### src/rtl/result_buffer.sv
// Assembles two DATA_W adder results into one MEM_WORD_SIZE write-back word.
// Optional build macro RESULT_BUF_CARRY_SAT_EN: a capture with carry stores all-ones.
module result_buffer #(
  parameter int DATA_W        = 32,
  parameter int MEM_WORD_SIZE = 64,
  parameter int CNT_W         = 16
) (
  input  logic                     clk_i,
  input  logic                     rst_i,
  input  logic                     clear_i,
  input  logic                     valid_i,
  input  logic [DATA_W-1:0]        sum_i,
  input  logic                     carry_i,
  input  logic                     half_i,
  input  logic                     consume_i,
  output logic [MEM_WORD_SIZE-1:0] buff_result,
  output logic [1:0]               half_valid_o,
  output logic                     word_ready_o,
  output logic                     ovf_sticky_o,
  output logic                     err_sticky_o,
  output logic [CNT_W-1:0]         word_count_o
);

  // The state encoding is the pair of half-valid bits, so the state register
  // doubles as the half_valid_o debug view.
  typedef enum logic [1:0] {
    EMPTY = 2'b00,
    LOW   = 2'b01,
    HIGH  = 2'b10,
    FULL  = 2'b11
  } state_e;

  state_e                   state_q, state_d;
  logic [MEM_WORD_SIZE-1:0] data_q, data_d;
  logic                     ready_q, ready_d;
  logic                     ovf_q, ovf_d;
  logic                     err_q, err_d;
  logic [CNT_W-1:0]         cnt_q, cnt_d;
  logic [1:0]               bits_v;
  logic [DATA_W-1:0]        cap_val;

  always_comb begin
`ifdef RESULT_BUF_CARRY_SAT_EN
    cap_val = carry_i ? {DATA_W{1'b1}} : sum_i;
`else
    cap_val = sum_i;
`endif
  end

  // Consume is applied before capture so a same-cycle capture lands in an
  // emptied word and never counts as an overwrite.
  always_comb begin
    data_d  = data_q;
    ovf_d   = ovf_q;
    err_d   = err_q;
    cnt_d   = cnt_q;
    bits_v  = state_q;
    if (consume_i) begin
      bits_v = 2'b00;
      if (ready_q) cnt_d = cnt_q + 1'b1;
    end
    if (valid_i) begin
      if (bits_v[half_i]) err_d = 1'b1;
      if (carry_i)        ovf_d = 1'b1;
      bits_v[half_i] = 1'b1;
      if (half_i) data_d[MEM_WORD_SIZE-1:DATA_W] = cap_val;
      else        data_d[DATA_W-1:0]             = cap_val;
    end
    state_d = state_e'(bits_v);
    ready_d = (bits_v == FULL);
  end

  always_ff @(posedge clk_i) begin
    if (rst_i || clear_i) begin
      state_q <= EMPTY;
      data_q  <= '0;
      ready_q <= 1'b0;
      ovf_q   <= 1'b0;
      err_q   <= 1'b0;
      cnt_q   <= '0;
    end else begin
      state_q <= state_d;
      data_q  <= data_d;
      ready_q <= ready_d;
      ovf_q   <= ovf_d;
      err_q   <= err_d;
      cnt_q   <= cnt_d;
    end
  end

  assign buff_result  = data_q;
  assign half_valid_o = state_q;
  assign word_ready_o = ready_q;
  assign ovf_sticky_o = ovf_q;
  assign err_sticky_o = err_q;
  assign word_count_o = cnt_q;

endmodule

### config.mk
export PLATFORM = asap7
export DESIGN_NAME = result_buffer
export DESIGN_NICKNAME = d
export VERILOG_FILES = /design/src/rtl/result_buffer.sv
export SDC_FILE = /design/constraint.sdc
export NUM_CORES = 1
export LEC_CHECK = 0
export ABC_AREA = 1
export BUFFER_PORTS_ARGS = -buffer_cell BUFx2_ASAP7_75t_R
export CORE_MARGIN = 3
export CORE_UTILIZATION = 54
export CORNER = TC
export CTS_BUF_LIST = BUFx8_ASAP7_75t_R
export CTS_CLUSTER_SIZE = 12
export DETAILED_ROUTE_END_ITERATION = 10
export PLACE_DENSITY = 0.94
export SLEW_MARGIN = 20
export SYNTH_ARGS = -nofsm -noshare
export SYNTH_HDL_FRONTEND = slang
export SYNTH_SLANG_ARGS = --single-unit
### constraint.sdc
# times in ps, capacitances in fF
create_clock -name clk_i -period 240 [get_ports clk_i]
set_input_delay 36 -clock clk_i [delete_from_list [all_inputs] [get_ports clk_i]]
set_output_delay 36 -clock clk_i [all_outputs]
set_load 1 [all_outputs]
==> out/qor.txt, run 1 <==
Htree depth -> 3
Overall power -> 834 uW
Non-Filler Instances -> 621
Clk root buf -> BUFx8
VDD IR max -> 0.00573 V
CP max-delay cell -> DFFHQNx1
Core area -> 97.1 sq um
M3 Wirelength -> 601 um
Dpl cells -> 605
Setup-failing EPs final -> 0
Top FF cell, synth -> DFFHQNx1
Worst skew pair latency -> 53 ps
Status -> finished, final reports clean
Crit-path max cell delay -> 76 ps
Largest net degree at the start of global routing -> 53
DR vias -> 4,083
Overall global routing resource usage -> 0.0638
# clock sinks -> 85
Reg clk slew, reported paths -> 17 ps
Final hold viol count -> 0
Starting Density -> 0.560
Area grow syn2layout -> 22.6%
Mean Syn Cell Area -> 0.128 sq um
CTS Buffer Depth -> 2
HP Start -> sum_i[9]
Global-route wire length before repair -> 2.12 mm
Ys async rst share -> 0
Total routed wirelength -> 1.38 mm
Detail Placement HPWL -> 1.11 mm
Synthesized flop and latch total -> 85
Via density -> 6.57
Worst-Margin Slew -> 122 ps
M2 wire length -> 456 um
CP startpoint -> word_count_o[0]$_SDFFE_PP0P_
Max-slew violations -> 0
Distinct cells, synth -> 25
Diode count -> 0
Max FO, Critical Path -> 4
Pre-CTS setup slack -> 15.1 ps
Cell Area, Synth -> 54.4 sq um
Max Cap Viol -> 0
Grt ovf -> 0
TritonCTS clock tree -> done
Ys Warns -> 1
Power per cell area -> 12,500 mW/mm^2
CP most frequent cell -> NOR2x2
DR DRC count -> 0
Startpoint Class -> flip-flop
Period utilization -> 0.925
CTS buffer count -> 9
Post-CTS resize count -> 0
Setup WS post-layout -> 18.0 ps
Nets -> 583
M4 WL -> 198 um
Remaining antenna violation count -> 0
Worst min path class -> input pin to flip-flop
Die X -> 16.0 um
Post-DP Area -> 64.4 sq um
Worst relative slew slack -> 0.619
Die span in y -> 16.0 um
Setup crit end kind -> flip-flop
CTS Hold Bufs -> 0
Row count -> 36
Placer Congestion -> 0.547
Reg2reg start -> word_count_o[0]$_SDFFE_PP0P_
Setup Buffers After CTS -> 0
WP data required -> 282 ps
RSZ-0062 raised after global routing -> no
Die area -> 257 sq um
I/O pin count -> 124
Max Freq -> 4500 MHz
Routed WL per cell -> 2.22 um
Post-route cell area -> 66.7 sq um
CP Cell Sequence -> NOR2x2, NAND2x2, NOR2x2, INVx4, NOR2x2, AND2x4, NOR2x2
Post-route minimum period -> 222 ps
Number of global-route vias before repair -> 3,932
DRT Pass-1 Iters -> 3
Worst Path Arrival -> 264 ps
I/O Buffers -> 123
Share of layout cells above drive strength 1 -> 0.514
Iteration-0 DRC Markers -> 83
Register area share after synthesis -> 0.456
Crit path kind -> flip-flop to flip-flop
Leakage power of the design -> 0.0642 uW
Final TNS setup -> 0 ps
Post-Syn Nets -> 465
Gate count of the mapped netlist -> 426
Final Skew -> 2.87 ps
-- per-layer routing --
metal / GRT usage / part of all wire / vias up
M6: 0 / 0 / 0
M5: 0.0358 / 0.086 / 2
M1: - / - / 1599
M3: 0.119 / 0.44 / 263
M7: 0 / 0 / -
M2: 0.117 / 0.33 / 2141
M4: 0.0429 / 0.14 / 78
-- path summary, 6_finish.rpt --
check,endpoint,slack (ps),cells after the start
worst min-delay path,buff_result[9]$_SDFFE_PP0P_,7,2
worst min register to register,word_count_o[15]$_SDFFE_PP0P_,69,2
worst max-delay path,word_count_o[7]$_SDFFE_PP0P_,18,7
worst max register to register,word_count_o[7]$_SDFFE_PP0P_,18,7
-- Yosys cell counts, types with 2 or more instances --
master | count | share of area
NOR2x2 | 10 | 0.027
BUFx2 | 20 | 0.027
NAND2x2 | 4 | 0.011
DFFHQNx1 | 85 | 0.46
INVx2 | 8 | 0.0086
OA211x2 | 34 | 0.073
OA21x2 | 66 | 0.12
NAND3x1 | 5 | 0.015
INVx1 | 84 | 0.068
INVx4 | 2 | 0.0032
AND4x1 | 2 | 0.0038
AOI21x1 | 3 | 0.0064
NAND2x1 | 13 | 0.021
BUFx3 | 5 | 0.0080
AND2x2 | 8 | 0.013
AND3x1 | 5 | 0.0080
NOR2x1 | 20 | 0.032
AO21x1 | 37 | 0.060
OAI21x1 | 9 | 0.019
-- area by class of cell --
class	instances	area, sq um
inverter	95	4.39
clock buffer	11	1.92
sequential	85	24.8
multi-input combinational	221	23.3
fill	493	30.4
timing repair buffer	132	9.87
clock inverter	5	0.306
tap	72	2.10
-- state kept, by name, summed over array words and instances (netlist names) --
signal,count
buff_result,64
err_sticky_o,1
half_valid_o,2
ovf_sticky_o,1
word_count_o,16
word_ready_o,1
-- logic make-up after synthesis --
kind of cell,after synthesis,synth area share
AO/OA/AOI/OAI,150,0.285
AND/OR/NAND/NOR,71,0.143
flip-flops,85,0.456
buffers and inverters,120,0.116
-- critical path, delay by kind of cell (launching register included) --
kind                   cells  cell delay, ps
buffers and inverters      1              12
flip-flops                 1              76
AND/OR/NAND/NOR            6             121
-- placed cells by master, fill, tap and decap left out, types with 2 or more instances in the layout --
master    netlist  routed
AND2x2          8       8
AND3x1          5       5
AND4x1          2       2
AO21x1         37      37
AOI21x1         3       3
BUFx2          20     123
BUFx3           5       7
BUFx6f          0       2
BUFx8           0      11
DFFHQNx1       85      85
INVx1          84      85
INVx2           8      10
INVx3           1       3
INVx4           2       2
NAND2x1        13      13
NAND2x2         4       4
NAND3x1         5       5
NOR2x1         20      20
NOR2x2         10      10
OA211x2        34      34
OA21x2         66      66
OAI21x1         9       9
-- stage by stage --
step                       util  hold WS [ps]
after global placement    0.664          64.8
after floorplan               -          46.8
after CTS                 0.686          6.07
after global routing      0.686          4.13
final                     0.686          7.21
after detailed placement  0.664          65.2
-- report_power, final --
group / internal (uW) / switching [uW] / leakage (uW) / total, uW
Clock: 161 / 143 / 0.00291 / 304
Sequential: 434 / 3.16 / 0.0188 / 437
Combinational: 45.8 / 46.9 / 0.0425 / 92.7
No activity file was read; power rests on OpenSTA's default activity.
==> inputs of run 2 (changes only) <==
Settings changed: ABC_AREA 1 to unset.
==> out/qor.txt, run 2 <==
DRT Pass-1 Iters -> 3 (unchanged)
Grt ovf -> 0 (unchanged)
Clk root buf -> BUFx8 (unchanged)
Leakage power of the design -> 0.0628 uW (was 0.0642 uW)
Post-CTS resize count -> 0 (unchanged)
Final Skew -> 3.20 ps (was 2.87 ps)
VDD IR max -> 0.00548 V (was 0.00573 V)
Reg clk slew, reported paths -> 20 ps (was 17 ps)
Setup crit end kind -> flip-flop (unchanged)
WP data required -> 284 ps (was 282 ps)
Ys async rst share -> 0 (unchanged)
Most common cell in the netlist -> INVx1 (was DFFHQNx1)
I/O pin count -> 124 (unchanged)
Diode count -> 0 (unchanged)
Starting Density -> 0.570 (was 0.560)
Via density -> 6.74 (was 6.57)
Htree depth -> 3 (unchanged)
Worst Path Arrival -> 271 ps (was 264 ps)
TritonCTS clock tree -> done (unchanged)
Total routed wirelength -> 1.39 mm (was 1.38 mm)
Setup WS post-layout -> 12.2 ps (was 18.0 ps)
Placer Congestion -> 0.569 (was 0.547)
Most frequent cells in the layout -> BUFx2, INVx1, DFFHQNx1, OA211x2, AO21x1 (was BUFx2, INVx1, DFFHQNx1, OA21x2, AO21x1)
CP startpoint -> word_count_o[0]$_SDFFE_PP0P_ (unchanged)
Worst-Margin Slew -> 96.0 ps (was 122 ps)
HP Start -> sum_i[22] (was sum_i[9])
RSZ-0062 raised after global routing -> no (unchanged)
Largest net degree at the start of global routing -> 45 (was 53)
Detail Placement HPWL -> 1.11 mm (about the same)
Max Freq -> 4390 MHz (was 4500 MHz)
Power per cell area -> 12,800 mW/mm^2 (was 12,500 mW/mm^2)
Gate count of the mapped netlist -> 416 (was 426)
Die area -> 253 sq um (was 257 sq um)
Top Usage Layer GRT -> M3 (unchanged)
Max-slew violations -> 0 (unchanged)
Max reg flops -> 64 (unchanged)
Number of global-route vias before repair -> 3,951 (was 3,932)
M2 Usage GRT -> 0.111 (was 0.117)
Nets -> 576 (was 583)
Synth area leader -> DFFHQNx1 (unchanged)
Top FF cell, synth -> DFFHQNx1 (unchanged)
GR M3 Demand/Resource -> 0.123 (was 0.119)
I/O Buffers -> 123 (unchanged)
Die X -> 15.9 um (was 16.0 um)
Final TNS setup -> 0 ps (unchanged)
Remaining antenna violation count -> 0 (unchanged)
Status -> finished, final reports clean (unchanged)
Routed WL per cell -> 2.27 um (was 2.22 um)
CTS Buffer Depth -> 2 (unchanged)
Yosys top cell area share -> 0.468 (was 0.456)
Core area -> 92.9 sq um (was 97.1 sq um)
Final hold viol count -> 0 (unchanged)
Max FO, Critical Path -> 8 (was 4)
CTS buffer count -> 9 (unchanged)
Commonest non-fill, non-tap cell in the layout -> BUFx2 (unchanged)
Max Cap Viol -> 0 (unchanged)
Area grow syn2layout -> 24.2% (was 22.6%)
Post-Syn Nets -> 455 (was 465)
Pre-CTS setup slack -> 9.62 ps (was 15.1 ps)
Share of layout cells above drive strength 1 -> 0.469 (was 0.514)
Post-synth top cells -> INVx1, DFFHQNx1, OA211x2 (was DFFHQNx1, INVx1, OA21x2)
Core Util, Final -> 0.708 (was 0.686)
Startpoint Class -> flip-flop (unchanged)
Reg area -> 24.8 sq um (unchanged)
Register area share after synthesis -> 0.468 (was 0.456)
Worst relative slew slack -> 0.700 (was 0.619)
Die span in y -> 15.9 um (was 16.0 um)
Fillers -> 460 (was 493)
Setup-failing EPs final -> 0 (unchanged)
Synthesized flop and latch total -> 85 (unchanged)
Mean Syn Cell Area -> 0.127 sq um (was 0.128 sq um)
Top cells by area, synth -> DFFHQNx1, OA211x2, INVx1 (was DFFHQNx1, OA21x2, OA211x2)
DR DRC count -> 0 (unchanged)
Overall global routing resource usage -> 0.0649 (was 0.0638)
Reg2reg start -> word_count_o[0]$_SDFFE_PP0P_ (unchanged)
Post-route minimum period -> 228 ps (was 222 ps)
Worst skew pair latency -> 54 ps (was 53 ps)
Ys Warns -> 1 (unchanged)
Multi-input gate area -> 21.8 sq um (was 23.3 sq um)
Setup Buffers After CTS -> 0 (unchanged)
Iteration-0 DRC Markers -> 86 (was 83)
# clock sinks -> 85 (unchanged)
Worst min path class -> input pin to flip-flop (unchanged)
CTS Hold Bufs -> 0 (unchanged)
DR vias -> 4,125 (was 4,083)
Period utilization -> 0.949 (was 0.925)
Overall power -> 840 uW (was 834 uW)
Crit path kind -> flip-flop to flip-flop (unchanged)
Row count -> 35 (was 36)
Distinct cells, synth -> 28 (was 25)
Grt M4 use -> 0.0482 (was 0.0429)
Global-route wire length before repair -> 2.07 mm (was 2.12 mm)
Cell Area, Synth -> 52.9 sq um (was 54.4 sq um)
[run 2: changes by cell type after synthesis, moves of 5 or more]
cell,before,now
NOR2x1,20,9
OA21x2,66,6
OA211x2,34,67
INVx1,84,89
NAND2x1,13,36
NAND3x1,5,0
NOR2x2,10,0
OAI21x1,9,2
INVx2,8,2
OR3x1,0,8
[run 2: per-layer routing]
metal | vias up | wire length (um)
M7 | - | 0
M6 | 0 | 0
M5 | 0 | 135
M4 | 87 | 221
M3 | 303 | 621
M2 | 2116 | 411
M1 | 1619 | -
[run 2: cell families after synthesis]
group | count (synthesis) | share of synthesized area
and+or+nand+nor | 89 | 0.159
xor gates and xnor gates | 1 | 0.00303
buffers and inverters | 120 | 0.120
AOI/OAI and AO/OA | 121 | 0.250
DFF | 85 | 0.468
[run 2: power breakdown]
group | internal [uW] | total [uW] | switching, uW
Clock | 146 | 312 | 167
Combinational | 44.3 | 89.4 | 45.1
Sequential | 433 | 438 | 5.71
Total | 622 | 840 | 217
[run 2: final timing paths]
check	endpoint	cells after the start	slack [ps]
setup reg to reg	word_count_o[6]$_SDFFE_PP0P_	4	12
hold reg to reg	err_sticky_o$_SDFFE_PP0P_	2	69
hold / removal	buff_result[22]$_SDFFE_PP0P_	2	13
setup / recovery	word_count_o[6]$_SDFFE_PP0P_	4	12
[run 2: critical path: stages, from the launching register on]
cell      delay (ps)
DFFHQNx1          54
OR2x2             31
OR5x1             77
OAI21x1           24
AND3x2            30
[run 2: per-stage QoR]
step	hold slack, ps	cells	area, sq um
6_report	13.5	612	65.8
5_1_grt	10.8	612	65.8
4_1_cts	12.7	612	65.8
3_5_place_dp	68.8	596	63.1
3_3_place_gp	68.1	596	63.1
2_1_floorplan	51.5	416	52.9
[run 2: cell type report]
class	instances	share of cell area
tap	70	0.0310
clock buffer	9	0.0239
clock inverter	7	0.0171
multi-input combinational	211	0.331
sequential	85	0.377
inverter	91	0.0610
timing repair buffer	139	0.159
==> inputs of run 3 (changes only) <==
--- a/config.mk
+++ b/config.mk
@@ -7,3 +7,2 @@
 export LEC_CHECK = 0
-export BUFFER_PORTS_ARGS = -buffer_cell BUFx2_ASAP7_75t_R
 export CORE_MARGIN = 3
@@ -14,3 +13,4 @@
 export DETAILED_ROUTE_END_ITERATION = 10
-export PLACE_DENSITY = 0.94
+export DONT_BUFFER_PORTS = 1
+export PLACE_DENSITY = 0.83
 export SLEW_MARGIN = 20
==> constraint.sdc (replaced) <==
# times in ps, capacitances in fF
create_clock -name clk_i -period 240 [get_ports clk_i]
set_input_delay 12 -clock clk_i [delete_from_list [all_inputs] [get_ports clk_i]]
set_output_delay 12 -clock clk_i [all_outputs]
set_load 1 [all_outputs]
==> out/qor.txt, run 3 (same netlist as run 2, synthesis figures left out) <==
Status -> finished, final reports clean (unchanged)
DR DRC count -> 0 (unchanged)
Starting Density -> 0.570 (unchanged)
Commonest non-fill, non-tap cell in the layout -> BUFx2 (unchanged)
Overall global routing resource usage -> 0.0662 (was 0.0649)
WP buf/inv -> 0 (unchanged)
Most frequent cells in the layout -> BUFx2, INVx1, DFFHQNx1, OA211x2, AO21x1 (unchanged)
Post-CTS resize count -> 0 (unchanged)
I/O pin count -> 124 (unchanged)
Worst skew pair latency -> 54 ps (about the same)
CTS Buffer Depth -> 2 (unchanged)
Max-slew violations -> 0 (unchanged)
I/O Buffers -> 0 (was 123)
Worst Path Arrival -> 270 ps (was 271 ps)
Largest net degree at the start of global routing -> 59 (was 45)
Crit-path max cell delay -> 76 ps (was 77 ps)
M2 Usage GRT -> 0.107 (was 0.111)
Htree depth -> 3 (unchanged)
Startpoint Class -> flip-flop (unchanged)
Global-route wire length before repair -> 2.08 mm (was 2.07 mm)
# clock sinks -> 85 (unchanged)
Row count -> 35 (unchanged)
TritonCTS clock tree -> done (unchanged)
Worst min path class -> input pin to flip-flop (unchanged)
WP data required -> 281 ps (was 284 ps)
Final Skew -> 3.21 ps (was 3.20 ps)
RSZ-0062 raised after global routing -> no (unchanged)
Period utilization -> 0.956 (was 0.949)
Max Cap Viol -> 0 (unchanged)
Via density -> 6.93 (was 6.74)
Post-route minimum period -> 229 ps (was 228 ps)
M2 wire length -> 413 um (was 411 um)
Final TNS setup -> 0 ps (unchanged)
Nets -> 567 (was 576)
Crit path kind -> flip-flop to flip-flop (unchanged)
VDD IR max -> 0.00626 V (was 0.00548 V)
Placer Congestion -> 0.527 (was 0.569)
Routed WL per cell -> 2.43 um (was 2.27 um)
Iteration-0 DRC Markers -> 167 (was 86)
Worst relative slew slack -> 0.622 (was 0.700)
Max FO, Critical Path -> 8 (unchanged)
Detail Placement HPWL -> 1.00 mm (was 1.11 mm)
Remaining antenna violation count -> 0 (unchanged)
Setup crit end kind -> flip-flop (unchanged)
Setup-failing EPs final -> 0 (unchanged)
Reg clk slew, reported paths -> 21 ps (was 20 ps)
Worst-Margin Slew -> 121 ps (was 96.0 ps)
Reg area -> 24.8 sq um (unchanged)
CP delay by family, top -> simple AND/OR/NAND/NOR gates (unchanged)
Die span in y -> 15.9 um (unchanged)
DRT Pass-1 Iters -> 4 (was 3)
CP Cell Sequence -> OR2x2, OR5x1, OAI21x1, AND3x2 (unchanged)
Clk root buf -> BUFx8 (unchanged)
M4 WL -> 263 um (was 221 um)
Leakage power of the design -> 0.0600 uW (was 0.0628 uW)
Max reg flops -> 64 (unchanged)
Power per cell area -> 13,000 mW/mm^2 (was 12,800 mW/mm^2)
Setup WS post-layout -> 10.6 ps (was 12.2 ps)
Share of layout cells above drive strength 1 -> 0.458 (was 0.469)
M3 Wirelength -> 683 um (was 621 um)
Top Usage Layer GRT -> M3 (unchanged)
CP max-delay cell -> OR5x1 (unchanged)
Die X -> 15.9 um (unchanged)
Pre-CTS setup slack -> 11.1 ps (was 9.62 ps)
Overall power -> 846 uW (was 840 uW)
Die area -> 253 sq um (unchanged)
Diode count -> 0 (unchanged)
Grt ovf -> 0 (unchanged)
Max Freq -> 4360 MHz (was 4390 MHz)
Total routed wirelength -> 1.47 mm (was 1.39 mm)
Multi-input gate area -> 21.8 sq um (unchanged)
DR vias -> 4,176 (was 4,125)
Number of global-route vias before repair -> 3,891 (was 3,951)
Core area -> 92.9 sq um (unchanged)
Area grow syn2layout -> 22.9% (was 24.2%)
GR M3 Demand/Resource -> 0.131 (was 0.123)
Fillers -> 446 (was 460)
Final hold viol count -> 0 (unchanged)
CTS buffer count -> 9 (unchanged)
Grt M4 use -> 0.0564 (was 0.0482)
run 3: cell count changes in the layout (fill, tap and decap cells not counted), sizes merged:
| cell | previous run | this run |
|---|---|---|
| BUF | 148 | 139 |
run 3: worst min-delay path, cell delays in order:
cell and delay, ps:
BUFx2 15, BUFx2 18, OA211x2 30
run 3: layout make-up:
type	count	area share
multi-input combinational	211	0.335
sequential	85	0.381
timing repair buffer	130	0.149
clock buffer	9	0.0242
inverter	91	0.0616
clock inverter	7	0.0175
tap	70	0.0314
run 3: path summary, 6_finish.rpt:
path	startpoint	end	slack, ps	cells past startpoint
worst max-delay path	word_count_o[0]$_SDFFE_PP0P_	word_count_o[6]$_SDFFE_PP0P_	11	4
worst max register to register	word_count_o[0]$_SDFFE_PP0P_	word_count_o[6]$_SDFFE_PP0P_	11	4
worst min-delay path	sum_i[23]	buff_result[55]$_SDFFE_PP0P_	5	3
worst min register to register	word_count_o[2]$_SDFFE_PP0P_	word_count_o[2]$_SDFFE_PP0P_	72	2
run 3: repair_timing:
item / 4_1_cts / 5_1_grt
endpoints found under the hold margin: 73 / 11
setup buffers: 0 / 0
hold buffers: 101 / 16
setup endpoints to repair: 0 / 0
run 3: through the flow:
step                      instance area (sq um)  std cells  utilization  hold slack [ps]
after floorplan                            52.9        416            -             27.5
after global placement                     53.8        470        0.580             29.6
after detailed placement                   53.8        470        0.580             29.8
after CTS                                  63.9        587        0.688            -28.1
after global routing                       65.1        603        0.701             3.84
final                                      65.1        603        0.701             5.39
run 3: power by group:
part / internal (uW) / switching (uW)
registers: 432 / 5.77
logic: 47.3 / 44.9
clock network: 146 / 169
total: 626 / 220
run 3: routing by layer:
| layer | up-vias | part of all wire |
|---|---|---|
| M6 | 0 | 0 |
| M5 | 0 | 0.073 |
| M2 | 2156 | 0.28 |
| M1 | 1601 | - |
| M4 | 93 | 0.18 |
| M3 | 326 | 0.47 |
| M7 | - | 0 |
